<file path="src/rtl/counter_snapshot_serializer.sv">
// Captures both 64-bit counters in one cycle on Snap and streams them out as a
// framed byte sequence (header, Cnt0 bytes, Cnt1 bytes) over valid/ready.
module counter_snapshot_serializer #(
  parameter int          DW        = 64,
  parameter bit          LSB_FIRST = 1'b1,
  parameter logic [7:0]  HDR       = 8'hA5
) (
  input  logic          Clk,
  input  logic          Reset,
  input  logic          Snap,
  input  logic [DW-1:0] Cnt0,
  input  logic [DW-1:0] Cnt1,
  input  logic          Ready,
  output logic          Valid,
  output logic [7:0]    DataOut,
  output logic          Last,
  output logic          Busy,
  output logic [7:0]    Overrun
);

  localparam int NB    = DW / 8;
  localparam int NBEAT = 2 * NB;
  localparam int IW    = (NBEAT > 1) ? $clog2(NBEAT) : 1;
  localparam logic [IW-1:0] IDX_LAST = IW'(NBEAT - 1);
  localparam logic [IW-1:0] NB_I     = IW'(NB);

  typedef enum logic [1:0] {IDLE, HEAD, DATA} state_t;

  state_t        state, state_nxt;
  logic [IW-1:0] idx, idx_nxt;
  logic [DW-1:0] snap0, snap1;
  logic [7:0]    ovr;
  logic          accept, reject;

  function automatic logic [7:0] sat_inc(input logic [7:0] v);
    return (v == 8'hFF) ? v : v + 8'd1;
  endfunction

  // k is the position of the byte in transmit order within one counter
  function automatic logic [7:0] pick_byte(input logic [DW-1:0] w,
                                           input logic [IW-1:0] k);
    int pos;
    pos = LSB_FIRST ? int'(k) : NB - 1 - int'(k);
    return w[pos*8 +: 8];
  endfunction

  always_comb begin
    state_nxt = state;
    idx_nxt   = idx;
    accept    = 1'b0;
    reject    = 1'b0;
    case (state)
      IDLE: begin
        if (Snap) begin
          accept    = 1'b1;
          state_nxt = HEAD;
        end
      end
      HEAD: begin
        if (Ready) begin
          state_nxt = DATA;
          idx_nxt   = '0;
        end
      end
      DATA: begin
        if (Ready) begin
          if (idx == IDX_LAST) begin
            idx_nxt = '0;
            // A snapshot on the final handshake chains straight into the next header
            if (Snap) begin
              accept    = 1'b1;
              state_nxt = HEAD;
            end else begin
              state_nxt = IDLE;
            end
          end else begin
            idx_nxt = idx + 1'b1;
          end
        end
      end
      default: state_nxt = IDLE;
    endcase
    reject = Snap && !accept && (state != IDLE);
  end

  // Stage p0: frame control and captured snapshot
  always_ff @(posedge Clk) begin
    if (Reset) begin
      state <= IDLE;
      idx   <= '0;
    end else begin
      state <= state_nxt;
      idx   <= idx_nxt;
    end
  end

  always_ff @(posedge Clk) begin
    if (Reset) begin
      snap0 <= '0;
      snap1 <= '0;
      ovr   <= '0;
    end else begin
      if (accept) begin
        snap0 <= Cnt0;
        snap1 <= Cnt1;
      end
      if (reject) ovr <= sat_inc(ovr);
    end
  end

  always_comb begin
    DataOut = '0;
    case (state)
      HEAD:    DataOut = HDR;
      DATA:    DataOut = (idx < NB_I) ? pick_byte(snap0, idx)
                                      : pick_byte(snap1, idx - NB_I);
      default: DataOut = '0;
    endcase
  end

  assign Valid   = (state != IDLE);
  assign Busy    = (state != IDLE);
  assign Last    = (state == DATA) && (idx == IDX_LAST);
  assign Overrun = ovr;

endmodule

</file>
<file path="config.mk">
export PLATFORM = ihp-sg13g2
export DESIGN_NAME = counter_snapshot_serializer
export DESIGN_NICKNAME = d
export VERILOG_FILES = /design/src/rtl/counter_snapshot_serializer.sv
export SDC_FILE = /design/constraint.sdc
export NUM_CORES = 1
export LEC_CHECK = 0
export BUFFER_PORTS_ARGS = -buffer_cell sg13g2_buf_4
export CAP_MARGIN = 20
export CORE_ASPECT_RATIO = 2
export CORE_MARGIN = 24
export CORE_UTILIZATION = 56
export DETAILED_ROUTE_END_ITERATION = 12
export GPL_ROUTABILITY_DRIVEN = 1
export MAX_ROUTING_LAYER = Metal4
export PLACE_DENSITY = 0.79
export SLEW_MARGIN = 20
export SYNTH_ARGS = -nofsm -noshare
export SYNTH_HDL_FRONTEND = slang
export SYNTH_SLANG_ARGS = --single-unit
</file>
<file path="constraint.sdc">
create_clock -name Clk -period 2.3 [get_ports Clk]
set_input_delay 0.115 -clock Clk [delete_from_list [all_inputs] [get_ports Clk]]
set_output_delay 0.115 -clock Clk [all_outputs]
set_load 0.01 [all_outputs]
</file>
<file path="ihp-sg13g2_excerpts/config.mk">
# From ihp-sg13g2/config.mk (excerpt)
# The design's config.mk overrides what is set with ?=.
export DONT_USE_CELLS += \
sg13g2_lgcp_1 \
sg13g2_sighold \
sg13g2_slgcp_1 \
sg13g2_dfrbp_2
export IO_PLACER_V ?= Metal2
export IO_PLACER_H ?= Metal3
export MIN_ROUTING_LAYER    ?= Metal2
export MAX_ROUTING_LAYER    ?= Metal5
</file>
<file path="ihp-sg13g2_excerpts/tech.lef">
# From ihp-sg13g2/lef/sg13g2_tech.lef (excerpt)
LAYER Metal2
  TYPE ROUTING ;
  DIRECTION VERTICAL ;
  PITCH 0.48 ;
  WIDTH 0.20 ;
END Metal2
LAYER Metal3
  TYPE ROUTING ;
  DIRECTION HORIZONTAL ;
  PITCH 0.42 ;
  WIDTH 0.20 ;
END Metal3
LAYER Metal4
  TYPE ROUTING ;
  DIRECTION VERTICAL ;
  PITCH 0.48 ;
  WIDTH 0.20 ;
END Metal4
LAYER Metal5
  TYPE ROUTING ;
  DIRECTION HORIZONTAL ;
  PITCH 0.42 ;
  WIDTH 0.20 ;
END Metal5
# From ihp-sg13g2/lef/sg13g2_stdcell.lef (excerpt)
SITE CoreSite
  CLASS CORE ;
  SIZE 0.48 BY 3.78 ;
END CoreSite
</file>
<file path="ihp-sg13g2_excerpts/setRC.tcl">
# From ihp-sg13g2/setRC.tcl (excerpt)
# Resistance in kohm and capacitance in pF, per um of wire. Final timing uses extracted values instead.
set_layer_rc -layer Metal2 -resistance 2.53519E-03 -capacitance 1.69121E-04
set_layer_rc -layer Metal3 -resistance 1.54329E-03 -capacitance 1.82832E-04
set_layer_rc -layer Metal4 -resistance 6.31424E-04 -capacitance 1.66454E-04
set_layer_rc -layer Metal5 -resistance 6.84051E-04 -capacitance 8.57431E-05
set_wire_rc -signal -resistance 2.07259E-03 -capacitance 1.73072E-04
set_wire_rc -clock -resistance 2.48603E-03 -capacitance 1.44812E-04
</file>
<file path="ihp-sg13g2_excerpts/cells.lib">
/* Parts of the Liberty data used for synthesis and timing (excerpt, values as in the source). It
   holds, for a selection of cell families, the type with the most instances after synthesis of run
   1. It also covers part of the worst setup path after layout of run 1. Delay tables are given for
   some arcs of that path, cut to the rows and columns near its slews and loads. Everything else is
   left out. */
/* ihp-sg13g2/lib/sg13g2_stdcell_typ_1p20V_25C.lib */
library (sg13g2_stdcell_typ_1p20V_25C) {
  delay_model : table_lookup;
  capacitive_load_unit (1,pf);
  leakage_power_unit : "1pW";
  time_unit : "1ns";
  voltage_unit : "1V";
  nom_temperature : 25;
  nom_voltage : 1.2;
  operating_conditions (sg13g2_stdcell_typ_1p20V_25C) {
    process : 1;
    temperature : 25;
    voltage : 1.2;
  }
  lu_table_template (TIMING_DELAY_7x7ds1) {
    variable_1 : input_net_transition;
    variable_2 : total_output_net_capacitance;
  }
  cell (sg13g2_a21oi_2) {
    area : 14.5152;
    cell_leakage_power : 228.946;
    pin (Y) {
      direction : "output";
      function : "!((A1*A2)+B1)";
    }
    pin (A1) {
      direction : "input";
      capacitance : 0.00581304;
    }
    pin (A2) {
      direction : "input";
      capacitance : 0.00608028;
    }
    pin (B1) {
      direction : "input";
      capacitance : 0.00564011;
    }
  }
  cell (sg13g2_buf_1) {
    area : 7.2576;
    cell_leakage_power : 110.317;
    pin (X) {
      direction : "output";
      function : "A";
    }
    pin (A) {
      direction : "input";
      capacitance : 0.00226339;
    }
  }
  cell (sg13g2_buf_4) {
    area : 14.5152;
    pin (X) {
      direction : "output";
      function : "A";
      timing () {
        related_pin : "A";
        timing_sense : positive_unate;
        timing_type : combinational;
        cell_rise (TIMING_DELAY_7x7ds1) {
          index_1 ("0.0186, 0.0966, 0.174");
          index_2 ("0.001, 0.0936");
          values ( \
            "0.0708627, 0.146472", \
            "0.112562, 0.189354", \
            "0.142069, 0.221334" \
          );
        }
      }
    }
    pin (A) {
      direction : "input";
      capacitance : 0.00370215;
    }
  }
  cell (sg13g2_dfrbpq_1) {
    area : 48.9888;
    cell_leakage_power : 510.516;
    pin (Q) {
      direction : "output";
      function : "IQ";
      timing () {
        related_pin : "CLK";
        timing_sense : non_unate;
        timing_type : rising_edge;
        cell_rise (TIMING_DELAY_7x7ds1) {
          index_1 ("0.0186, 0.0966");
          index_2 ("0.001, 0.0234");
          values ( \
            "0.156312, 0.221556", \
            "0.193883, 0.259702" \
          );
        }
      }
    }
    pin (CLK) {
      direction : "input";
      capacitance : 0.00276968;
    }
    pin (D) {
      direction : "input";
      capacitance : 0.00141962;
    }
    pin (RESET_B) {
      direction : "input";
      capacitance : 0.00508666;
    }
    ff (IQ,IQN) {
      clear : "RESET_B'";
      clocked_on : "CLK";
      next_state : "D";
    }
  }
  cell (sg13g2_nand2_1) {
    area : 7.2576;
    cell_leakage_power : 81.2456;
    pin (Y) {
      direction : "output";
      function : "!(A*B)";
    }
    pin (A) {
      direction : "input";
      capacitance : 0.00288593;
    }
    pin (B) {
      direction : "input";
      capacitance : 0.00297812;
    }
  }
  cell (sg13g2_nand2b_1) {
    area : 9.072;
    pin (Y) {
      direction : "output";
      function : "!(!A_N*B)";
      timing () {
        related_pin : "A_N";
        timing_sense : positive_unate;
        timing_type : combinational;
        cell_rise (TIMING_DELAY_7x7ds1) {
          index_1 ("0.174, 0.3294");
          index_2 ("0.001, 0.0234");
          values ( \
            "0.106475, 0.173123", \
            "0.136113, 0.205001" \
          );
        }
      }
    }
    pin (A_N) {
      direction : "input";
      capacitance : 0.00224218;
    }
    pin (B) {
      direction : "input";
      capacitance : 0.00302537;
    }
  }
  cell (sg13g2_nor2_1) {
    area : 7.2576;
    cell_leakage_power : 82.9235;
    pin (Y) {
      direction : "output";
      function : "!(A+B)";
      timing () {
        related_pin : "A";
        timing_sense : negative_unate;
        timing_type : combinational;
        cell_fall (TIMING_DELAY_7x7ds1) {
          index_1 ("0.0186, 0.0966");
          index_2 ("0.001, 0.0234, 0.039");
          values ( \
            "0.025147, 0.0766595, 0.111257", \
            "0.0514367, 0.123247, 0.160424" \
          );
        }
      }
    }
    pin (A) {
      direction : "input";
      capacitance : 0.00304068;
    }
    pin (B) {
      direction : "input";
      capacitance : 0.00291906;
    }
  }
}
</file>
======== The excerpt's cells in the synthesized netlist of run 1 ========
instances and area
  cell type                      count  area of all instances (um^2)
  nand2_1                        166    1204.8
  dfrbpq_1                       142    6956.4
  a21oi_2                        100    1451.5
  buf_1                          26     188.7
  nor2_1                         24     174.2
  nand2b_1                       14     127.0
  buf_4                          2      29.0
  types not in the excerpt (22)  314    4586.5
  all cells                      788    14718.1

======== Worst setup path after layout of run 1, arc by arc ========
Extracted parasitics: loads include the wires, and delays are computed at the effective capacitance, not at the whole load.
start of the path
  path type ............................... register -> output
  clock arrival at the launching flip-flop .. 0.3580 ns
arc by arc
  cell type  arc       transitions   input wire delay (ns)  input slew (ns)  load (pF)  arc delay (ns)
  dfrbpq_1   CLK -> Q  rise -> rise  0.0000                 0.0228           0.0193     0.2116
  buf_1      A -> X    rise -> rise  0.0002                 0.0859           0.0437     0.1999
  buf_2      A -> X    rise -> rise  0.0010                 0.1830           0.0402     0.1820
  buf_1      A -> X    rise -> rise  0.0004                 0.0933           0.0287     0.1625
  buf_1      A -> X    rise -> rise  0.0004                 0.1232           0.0472     0.2223
  nand2b_1   A_N -> Y  rise -> rise  0.0008                 0.1972           0.0135     0.1483
  nor2_1     A -> Y    rise -> fall  0.0001                 0.0843           0.0040     0.0564
  nor3_1     C -> Y    fall -> rise  0.0000                 0.0353           0.0135     0.1732
  a22oi_1    B2 -> Y   rise -> fall  0.0001                 0.2103           0.0069     0.1159
  nand2_1    B -> Y    fall -> rise  0.0001                 0.0981           0.0065     0.0724
  buf_4      A -> X    rise -> rise  0.0001                 0.0527           0.0151     0.1006
end of the path
  data arrival time ....................... 2.0069 ns
  required time ........................... 2.1850 ns
  setup slack ............................. 0.1781 ns

==> results of run 1 <==
[registers in the layout, summed over array words and instances, names as in the netlist]
signal	flops
snap0	64
snap1	64
Overrun	8
idx	4
state	2
[final timing paths]
path                       endpoint  slack [ns]                    from  cells after the start
max                      DataOut[6]        0.18     idx[1]$_SDFFE_PP0P_                     10
max reg2reg   snap0[0]$_SDFFE_PP0P_        0.50     idx[2]$_SDFFE_PP0P_                      7
min          snap1[55]$_SDFFE_PP0P_        0.04                   Reset                      3
min reg2reg  snap1[37]$_SDFFE_PP0P_        0.30  snap1[37]$_SDFFE_PP0P_                      2
[critical path: cells and delay by family, from the launching register on]
| family | cells | cell delay, ns |
|---|---|---|
| buffers and inverters | 5 | 0.86 |
| AOI/OAI and AO/OA | 1 | 0.12 |
| DFF | 1 | 0.21 |
| and+or+nand+nor | 4 | 0.45 |
[Yosys cell counts (7+ instances only)]
| cell type | count |
|---|---|
| nand2_2 | 101 |
| buf_2 | 9 |
| buf_8 | 16 |
| nand2_1 | 166 |
| buf_1 | 26 |
| buf_16 | 14 |
| nor2b_1 | 19 |
| nand2b_1 | 14 |
| a21oi_2 | 100 |
| nor2_1 | 24 |
| a21oi_1 | 54 |
| a22oi_1 | 7 |
| mux4_1 | 22 |
| nand3_1 | 7 |
| nor3_1 | 12 |
| mux2_1 | 12 |
| dfrbpq_1 | 142 |
| o21ai_1 | 18 |
[layout by cell type, fill, tap and decap left out]
master and n:
nand2_1 166, buf_4 151, dfrbpq_1 142, tiehi 142, dlygate4sd3_1 128, nand2_2 101
a21oi_2 100, buf_1 84, a21oi_1 54, buf_8 34, nor2_1 24, mux4_1 22
nor2b_1 19, o21ai_1 18, inv_1 18, buf_16 16, nand2b_1 14, mux2_1 12
nor3_1 12, a22oi_1 7, nand3_1 7, a221oi_1 4, buf_2 4, and3_1 3
and4_1 3, nand4_1 2, xnor2_1 2, a21o_1 2, or2_1 1, and2_1 1
[through the flow]
| step | total power (W) | instance area (um2) | std cells | hold WS [ns] | util, % |
|---|---|---|---|---|---|
| 6_report | 0.00736 | 21000 | 1293 | 0.0351 | 80.9 |
| 5_1_grt | 0.00756 | 21000 | 1293 | 0.0138 | 80.9 |
| 4_1_cts | 0.00736 | 21000 | 1293 | 0.00639 | 80.9 |
| 3_5_place_dp | 0.00425 | 17300 | 1102 | 0.281 | 66.7 |
| 3_3_place_gp | 0.00424 | 17300 | 1102 | 0.280 | 66.7 |
| 2_1_floorplan | 0.00410 | 15700 | 929 | 0.214 | - |
[final cells by class]
cell class / instances / area (um2)
tie cells: 142 / 1030
repair buffers: 368 / 4950
clock buffers: 49 / 1500
fillers: 934 / 4950
multi-input cells: 574 / 6420
flip-flops and latches: 142 / 6960
inverters: 4 / 21.8
clock inverters: 14 / 76.2
[kinds of logic (layout without fill, tap and decap cells)]
family                    count (synthesis)  after routing
and+or+nand+nor                         353            353
other                                     1            142
AOI/OAI and AO/OA                       185            185
muxes                                    34             34
xor gates and xnor gates                  2              2
buffers and inverters                    71            435
DFF                                     142            142
[power breakdown]
group          internal, W  switching, W  total [W]
clock network      0.00208      0.000905    0.00298
registers          0.00353     0.0000537    0.00358
logic             0.000421      0.000372   0.000793
[metal layers]
| metal | track usage, % | part of all wire [%] | vias to the layer above |
|---|---|---|---|
| Metal4 | 0.239 | 4.0 | 0 |
| Metal5 | - | 0 | - |
| Metal2 | 27.8 | 56 | 3127 |
| Metal1 | - | - | 3655 |
| Metal3 | 14.5 | 40 | 171 |
[what timing repair did]
item / 4_1_cts / 5_1_grt
setup buffers: 0 / 0
resized for setup: 0 / 1
endpoints found under the setup margin: 0 / 1
hold buffers: 128 / 0
hold endpoints to repair: 128 / 0
==> flow_metrics.env, run 1 <==
export IMPL_drtAntennaViolNets=0
export IMPL_drt_first_pass_iters=5
export IMPL_grt_pass1_vias=7467
export IMPL_grt_pass1_wl_mm=52.3
export IMPL_p_leak_nw=513
export IMPL_crit_chain="buf_1, buf_2, buf_1, buf_1, nand2b_1, nor2_1, nor3_1, a22oi_1, nand2_1, buf_4"
export IMPL_grt_overflow=0
export IMPL_syn_area_um2=14700
export IMPL_skew_ns=0.00514
export IMPL_clkTransAtPathRegs_ns=0.02
export IMPL_rsz0062_at_grt="false"
export IMPL_taps=0
export IMPL_criticalPathCategory="flip-flop to output port"
export IMPL_drv_cap=0
export IMPL_antenna_found_initial=0
export IMPL_via_per_inst=5.38
export IMPL_synth_comb_area_leader="simple AND/OR/NAND/NOR gates"
export IMPL_post_synth_top_area_cell="dfrbpq_1"
export IMPL_die_area_um2=45100
export IMPL_ys_types=29
export IMPL_cts_root_buf="buf_8"
export IMPL_crit_arrival_ns=2.01
export IMPL_gp_congestion=0.667
export IMPL_report_final_hold_viol_count=0
export IMPL_synthCells=788
export IMPL_max_freq_mhz=471
export IMPL_crit_path_end_kind="output port"
export IMPL_worst_pin_slew_ns=0.401
export IMPL_synthMuxAreaShare_pct=7.17
export IMPL_peakVddDrop_v=0.00774
export IMPL_port_buffers=150
export IMPL_dp_hpwl_mm=24.7
export IMPL_fin_crit_ns=2.12
export IMPL_synth_ff_type="dfrbpq_1"
export IMPL_die_w_um=163
export IMPL_wl_per_cell_um=25.8
export IMPL_fin_crit_sh_pct=92.3
export IMPL_antenna_cells=0
export IMPL_ys_warn_count=1
export IMPL_fin_nets=1413
export IMPL_violations="fanout limit"
export IMPL_finalSetupTns_ns=0
export IMPL_yosys_area_share_simple_pct=20.9
export IMPL_die_h_um=277
export IMPL_synth_compound_area_share_pct=15.4
export IMPL_synth_xor_xnor_area_share_pct=0.197
export IMPL_critPathLaunchType="flip-flop"
export IMPL_cp_common_cell="buf_1"
export IMPL_worst_slack_ns=0.178
export IMPL_cts_sinks=142
export IMPL_seq_area_frac_synth_pct=47.3
export IMPL_rows=60
export IMPL_hp_class="primary input to flip-flop"
export IMPL_cts_inserted_buffers=49
export IMPL_synth_seq_cells=142
export IMPL_critPathMaxStageDelay_ns=0.22
export IMPL_grt_max_degree=17
export IMPL_slowest_stage="buf_1"
export IMPL_vias=6953
export IMPL_drv_slew=0
export IMPL_h_tree_depth=5
export IMPL_fanout_violations=1
export IMPL_syn_avg_cell_area_um2=18.7
export IMPL_initial_core_util_pct=56.8
export IMPL_drive_gt1_share_pct=31.4
export IMPL_drc_errors=0
export IMPL_cp_max_fo=8
export IMPL_status="finished with violations"
export IMPL_cts_buffer_depth=3
export IMPL_wl_metal2_mm=18.6
export IMPL_critPathRequiredTime_ns=2.18
export IMPL_routed_wirelength_mm=33.4
export IMPL_metal4WireLength_mm=1.34
export IMPL_io_pins=151
export IMPL_first_iter_violations=313
export IMPL_synth_top_cell_area_share_pct=47.3
export IMPL_cts_tree="done"
export IMPL_syn_to_final_growth_pct=42.4
export IMPL_pre_cts_ws_ns=0.498
export IMPL_synth_area_leaders="dfrbpq_1, a21oi_2, nand2_1, nand2_2, mux4_1"
export IMPL_finalSetupViolations=0
export IMPL_clkLatencyLatePin_ns=0.36
export IMPL_core_area_um2=25900
export IMPL_powerDensity_nw_per_um2=351
export IMPL_dr_wl_metal3_mm=13.5
export IMPL_max_slew_margin_pct=84.0
export IMPL_grt_use_total_pct=14.2
Note: power is estimated with default switching activity, not from simulation.
==> run 2: changes to the inputs <==
MAX_ROUTING_LAYER = not set   (was Metal4)
clock period = 2.7 ns   (was 2.3 ns; I/O delays follow)
==> run 2 against run 1 <==
The run still ends with fanout limit unresolved; global-route usage decreased by 3.9 points; critical path depth shrank 3; sequential power fell by 15%; setup slack improved by 0.34 ns; clock power shrank 15%; non-clock buffer count up 3; worst hold slack improved by 0.055 ns; clock skew up 0.0017 ns; largest cell class unchanged.
==> flow_metrics.env, run 2 (synthesis gave the netlist of run 1 again) <==
export IMPL_grt_overflow=0
export IMPL_drt_first_pass_iters=4
export IMPL_wl_per_cell_um=26.1
export IMPL_skew_ns=0.00689
export IMPL_cts_setup_buffers=0
export IMPL_taps=0
export IMPL_cts_tree="done"
export IMPL_cts_root_buf="buf_8"
export IMPL_path_delay_family="buffers and inverters"
export IMPL_clkTransAtPathRegs_ns=0.03
export IMPL_port_buffers=150
export IMPL_fanout_violations=1
export IMPL_max_slew_margin_pct=79.9
export IMPL_cts_buffer_depth=3
export IMPL_initial_core_util_pct=56.8
export IMPL_criticalPathCategory="flip-flop to output port"
export IMPL_dpl_instance_area_um2=17300
export IMPL_routed_wirelength_mm=33.8
export IMPL_crit_path_end_kind="output port"
export IMPL_first_iter_violations=389
export IMPL_max_freq_mhz=458
export IMPL_crit_chain="buf_1, buf_1, mux4_1, nor2b_1, a21oi_1, o21ai_1, buf_4"
export IMPL_fill_cells=992
export IMPL_cp_max_fo=8
export IMPL_drive_gt1_share_pct=31.1
export IMPL_finalSetupTns_ns=0
export IMPL_r2r_cells=7
export IMPL_rows=60
export IMPL_antenna_cells=0
export IMPL_worstHoldEndpoint="Overrun[5]$_SDFFE_PP0P_"
export IMPL_multi_input_area_um2=6420
export IMPL_clkLatencyLatePin_ns=0.37
export IMPL_peakVddDrop_v=0.00748
export IMPL_p_leak_nw=505
export IMPL_critPathLaunchType="flip-flop"
export IMPL_timing_rr_start="idx[0]$_SDFFE_PP0P_"
export IMPL_crit_arrival_ns=2.05
export IMPL_drv_slew=0
export IMPL_critPathRequiredTime_ns=2.57
export IMPL_fin_nets=1416
export IMPL_drtAntennaViolNets=0
export IMPL_die_area_um2=45100
export IMPL_layout_common_cells="nand2_1, buf_4, dfrbpq_1, tiehi, dlygate4sd3_1"
export IMPL_final_area_um2=21000
export IMPL_dp_hpwl_mm=24.7
export IMPL_gp_congestion=0.541
export IMPL_reg2reg_slack_ns=0.81
export IMPL_grt_pass1_wl_mm=51.8
export IMPL_worst_pin_slew_ns=0.505
export IMPL_antenna_found_initial=0
export IMPL_status="finished with violations"
export IMPL_die_w_um=163
export IMPL_drc_errors=0
export IMPL_grt_pass1_vias=7397
export IMPL_vias=7026
export IMPL_fin_crit_sh_pct=80.9
export IMPL_via_per_inst=5.42
export IMPL_syn_to_final_growth_pct=42.6
export IMPL_min_from="Snap"
export IMPL_drv_cap=0
export IMPL_core_area_um2=25900
export IMPL_hp_class="primary input to flip-flop"
export IMPL_min_path_cells=5
export IMPL_cp_common_cell="buf_1"
export IMPL_violations="fanout limit"
export IMPL_finalSetupViolations=0
export IMPL_grt_max_degree=17
export IMPL_rsz0062_at_grt="false"
export IMPL_report_final_hold_viol_count=0
export IMPL_fin_crit_ns=2.18
export IMPL_critPathBufInv=3
export IMPL_worst_slack_ns=0.517
export IMPL_layout_commonest_cell="nand2_1"
export IMPL_pre_cts_ws_ns=0.882
export IMPL_die_h_um=277
export IMPL_critPathMaxStageDelay_ns=0.34
export IMPL_powerDensity_nw_per_um2=299
export IMPL_io_pins=151
export IMPL_cts_sinks=142
export IMPL_cts_inserted_buffers=49
export IMPL_slowest_stage="buf_1"
export IMPL_h_tree_depth=5
export IMPL_r2r_end="snap1[29]$_SDFFE_PP0P_"
export IMPL_grt_use_total_pct=10.3
export IMPL_regArea_um2=6960
[run 2: worst max path at each step]
stage	from	depth (start not counted)	slack, ns	end
3_5_place_dp	idx[0]$_SDFFE_PP0P_	8	0.88	snap0[40]$_SDFFE_PP0P_
5_1_grt	idx[0]$_SDFFE_PP0P_	7	0.41	DataOut[7]
4_1_cts	idx[0]$_SDFFE_PP0P_	7	0.56	DataOut[2]
2_1_floorplan	idx[1]$_SDFFE_PP0P_	9	1.54	snap0[12]$_SDFFE_PP0P_
6_report	idx[0]$_SDFFE_PP0P_	7	0.52	DataOut[7]
3_3_place_gp	idx[1]$_SDFFE_PP0P_	8	0.93	snap0[16]$_SDFFE_PP0P_
[run 2: report_power, final]
group          switching (W)  total [W]  internal (W)
logic               0.000319   0.000679      0.000359
clock network       0.000770    0.00254       0.00177
registers          0.0000447    0.00305       0.00301
total                0.00113    0.00627       0.00514
[run 2: area by class of cell]
type                    instances  area share, %
inverters                       4          0.104
repair buffers                371           23.7
multi-input cells             574           30.6
clock buffers                  49           7.17
flip-flops and latches        142           33.2
tie cells                     142           4.91
clock inverters                14          0.363
[run 2: metal layers]
metal | global-route usage (%) | wire length, um | share of wire [%] | vias to the layer above
Metal4 | 0.139 | 1150 | 3.4 | 0
Metal3 | 14.6 | 13700 | 40 | 168
Metal2 | 27.8 | 19000 | 56 | 3198
Metal1 | - | - | - | 3660
Metal5 | 0 | 0 | 0 | -
[run 2: metrics by stage]
step                util, %  hold slack (ns)  power [W]  std cells
floorplan                 -            0.234    0.00349        929
finish                 81.0           0.0904    0.00627       1296
global placement       66.8            0.288    0.00361       1104
detailed placement     66.8            0.290    0.00362       1104
global route           81.0           0.0666    0.00645       1296
CTS                    81.0           0.0506    0.00627       1296
[run 2: what timing repair did]
| action | in CTS | in global routing |
|---|---|---|
| hold buffers | 129 | 0 |
| setup endpoints to repair | 0 | 0 |
| hold endpoints to repair | 128 | 0 |
| gates resized for setup | 0 | 0 |
[run 2: tightest hold or removal path: stages]
cell     delay [ns]
buf_4          0.07
nand2_1        0.06
nor3_1         0.06
xnor2_1        0.07
nor2_1         0.03
==> run 3: changes to the inputs <==
clock period = 2.3 ns   (was 2.7 ns; I/O delays follow)
==> run 3 against run 2 <==
The run still ends with fanout limit unresolved; cell area about the same; final cell count fell by 0.23%; combinational power up 17%; clock power increased by 17%; sequential cell count stayed put; critical endpoint is now DataOut[4]; highest routed layer is now Metal5.
==> flow_metrics.env, run 3 (synthesis gave the netlist of run 1 again) <==
export IMPL_die_w_um=163
export IMPL_stdcell_count=1293
export IMPL_drc_errors=0
export IMPL_worst_pin_slew_ns=0.402
export IMPL_fin_nets=1413
export IMPL_cts_tree="done"
export IMPL_drv_cap=0
export IMPL_grt_use_total_pct=10.2
export IMPL_worst_slack_ns=0.182
export IMPL_initial_core_util_pct=56.8
export IMPL_skew_ns=0.00505
export IMPL_hold_ws_ns=0.0319
export IMPL_core_area_um2=25900
export IMPL_crit_arrival_ns=2.00
export IMPL_crit_path_end_kind="output port"
export IMPL_finalSetupViolations=0
export IMPL_combPwrFrac_pct=10.8
export IMPL_path_delay_family="buffers and inverters"
export IMPL_layout_common_cells="nand2_1, buf_4, dfrbpq_1, tiehi, dlygate4sd3_1"
export IMPL_critPathMaxStageDelay_ns=0.35
export IMPL_max_freq_mhz=472
export IMPL_final_area_um2=21000
export IMPL_vias=6991
export IMPL_io_pins=151
export IMPL_fin_crit_sh_pct=92.1
export IMPL_die_area_um2=45100
export IMPL_hp_class="primary input to flip-flop"
export IMPL_antenna_cells=0
export IMPL_p_leak_nw=513
export IMPL_die_h_um=277
export IMPL_crit_start="idx[0]$_SDFFE_PP0P_"
export IMPL_rsz0062_at_grt="false"
export IMPL_drt_first_pass_iters=5
export IMPL_cts_setup_buffers=0
export IMPL_p_seq_share_pct=48.7
export IMPL_sw_frac_of_total_pct=18.1
export IMPL_min_path_cells=3
export IMPL_grt_pass1_wl_mm=51.9
export IMPL_cp_max_fo=8
export IMPL_taps=0
export IMPL_grt_max_degree=17
export IMPL_via_per_inst=5.41
export IMPL_wl_metal2_mm=18.6
export IMPL_clkLatencyLatePin_ns=0.37
export IMPL_place_inst=1102
export IMPL_grt_pass1_vias=7429
export IMPL_metal4WireLength_mm=1.36
export IMPL_grt_overflow=0
export IMPL_report_final_hold_viol_count=0
export IMPL_wl_per_cell_um=25.9
export IMPL_critPathRequiredTime_ns=2.18
export IMPL_clkTransAtPathRegs_ns=0.03
export IMPL_dpl_instance_area_um2=17300
export IMPL_cp_common_cell="buf_1"
export IMPL_r2r_end="snap1[11]$_SDFFE_PP0P_"
export IMPL_drive_gt1_share_pct=31.4
export IMPL_reg2reg_slack_ns=0.51
export IMPL_finalSetupTns_ns=0
export IMPL_violations="fanout limit"
export IMPL_cts_inserted_buffers=49
export IMPL_r2r_cells=7
export IMPL_peakVddDrop_v=0.00766
export IMPL_syn_to_final_growth_pct=42.4
export IMPL_antenna_found_initial=0
export IMPL_p_sw_w=0.00133
export IMPL_rows=60
export IMPL_criticalPathCategory="flip-flop to output port"
export IMPL_pre_cts_ws_ns=0.498
export IMPL_critPathBufInv=3
export IMPL_crit_chain="buf_1, buf_1, mux4_1, nor2b_1, o21ai_1, nand2_1, buf_4"
export IMPL_slowest_stage="buf_1"
export IMPL_p_clk_share_pct=40.5
export IMPL_p_int_w=0.00603
export IMPL_fin_crit_ns=2.12
export IMPL_status="finished with violations"
export IMPL_cts_sinks=142
export IMPL_fanout_violations=1
export IMPL_critPathLaunchType="flip-flop"
export IMPL_port_buffers=150
export IMPL_dr_wl_metal3_mm=13.5
export IMPL_crit_end="DataOut[4]"
export IMPL_drv_slew=0
export IMPL_first_iter_violations=360
export IMPL_dp_hpwl_mm=24.7
export IMPL_layout_commonest_cell="nand2_1"
export IMPL_worst_path_stages=7
export IMPL_gp_congestion=0.537
export IMPL_powerDensity_nw_per_um2=351
export IMPL_h_tree_depth=5
export IMPL_max_slew_margin_pct=84.0
export IMPL_routed_wirelength_mm=33.5
export IMPL_cts_root_buf="buf_8"
export IMPL_timing_rr_start="idx[2]$_SDFFE_PP0P_"
export IMPL_drtAntennaViolNets=0
export IMPL_cts_buffer_depth=3
-- run 3: cell count changes in the layout (fill, tap and decap cells not counted), sizes merged --
cell,previous run,this run
dlygate4sd3,129,128
buf,291,289
-- run 3: routing by layer --
| layer | up-vias | GRT usage (%) | part of all wire (%) |
|---|---|---|---|
| Metal5 | - | 0 | 0.021 |
| Metal4 | 2 | 0.239 | 4.1 |
| Metal3 | 172 | 14.6 | 40 |
| Metal2 | 3159 | 27.6 | 56 |
| Metal1 | 3658 | - | - |
-- run 3: worst min-delay path by stage --
stage / start / to / slack (ns)
floorplan: Cnt0[0] / snap0[0]$_SDFFE_PP0P_ / 0.21
detailed placement: Cnt0[53] / snap0[53]$_SDFFE_PP0P_ / 0.28
global route: Reset / snap1[39]$_SDFFE_PP0P_ / 0.02
CTS: Reset / snap1[55]$_SDFFE_PP0P_ / 0.006
global placement: Cnt1[23] / snap1[23]$_SDFFE_PP0P_ / 0.28
finish: Reset / snap1[42]$_SDFFE_PP0P_ / 0.03
-- run 3: power by group through the flow --
stage | clock (W) | sequential (W) | combinational (W)
after global placement | 0 | 0.00361 | 0.000631
after floorplan | 0 | 0.00359 | 0.000515
after CTS | 0.00299 | 0.00358 | 0.000781
final | 0.00298 | 0.00359 | 0.000793
after detailed placement | 0 | 0.00361 | 0.000639
after global routing | 0.00311 | 0.00359 | 0.000860
-- run 3: area by class of cell --
class,instances,area [um2]
Clock buffer,49,1500
Multi-Input combinational cell,574,6420
Sequential cell,142,6960
Clock inverter,14,76.2
Fill cell,934,4950
Tie cell,142,1030
Timing Repair Buffer,368,4950
Inverter,4,21.8
-- run 3: through the flow --
stage,util [%],total power [W]
after floorplan,-,0.00410
after global placement,66.7,0.00424
after detailed placement,66.7,0.00425
after CTS,80.9,0.00736
after global routing,80.9,0.00756
final,80.9,0.00736
-- run 3: worst min-delay path, stage by stage --
cell and delay [ns]:
buf_4 0.09, buf_1 0.11, a21oi_1 0.04
-- run 3: what timing repair did --
item,in CTS,in global routing
hold endpoints to repair,128,0
hold buffers,128,0
setup endpoints to repair,0,1
gates resized for setup,0,1
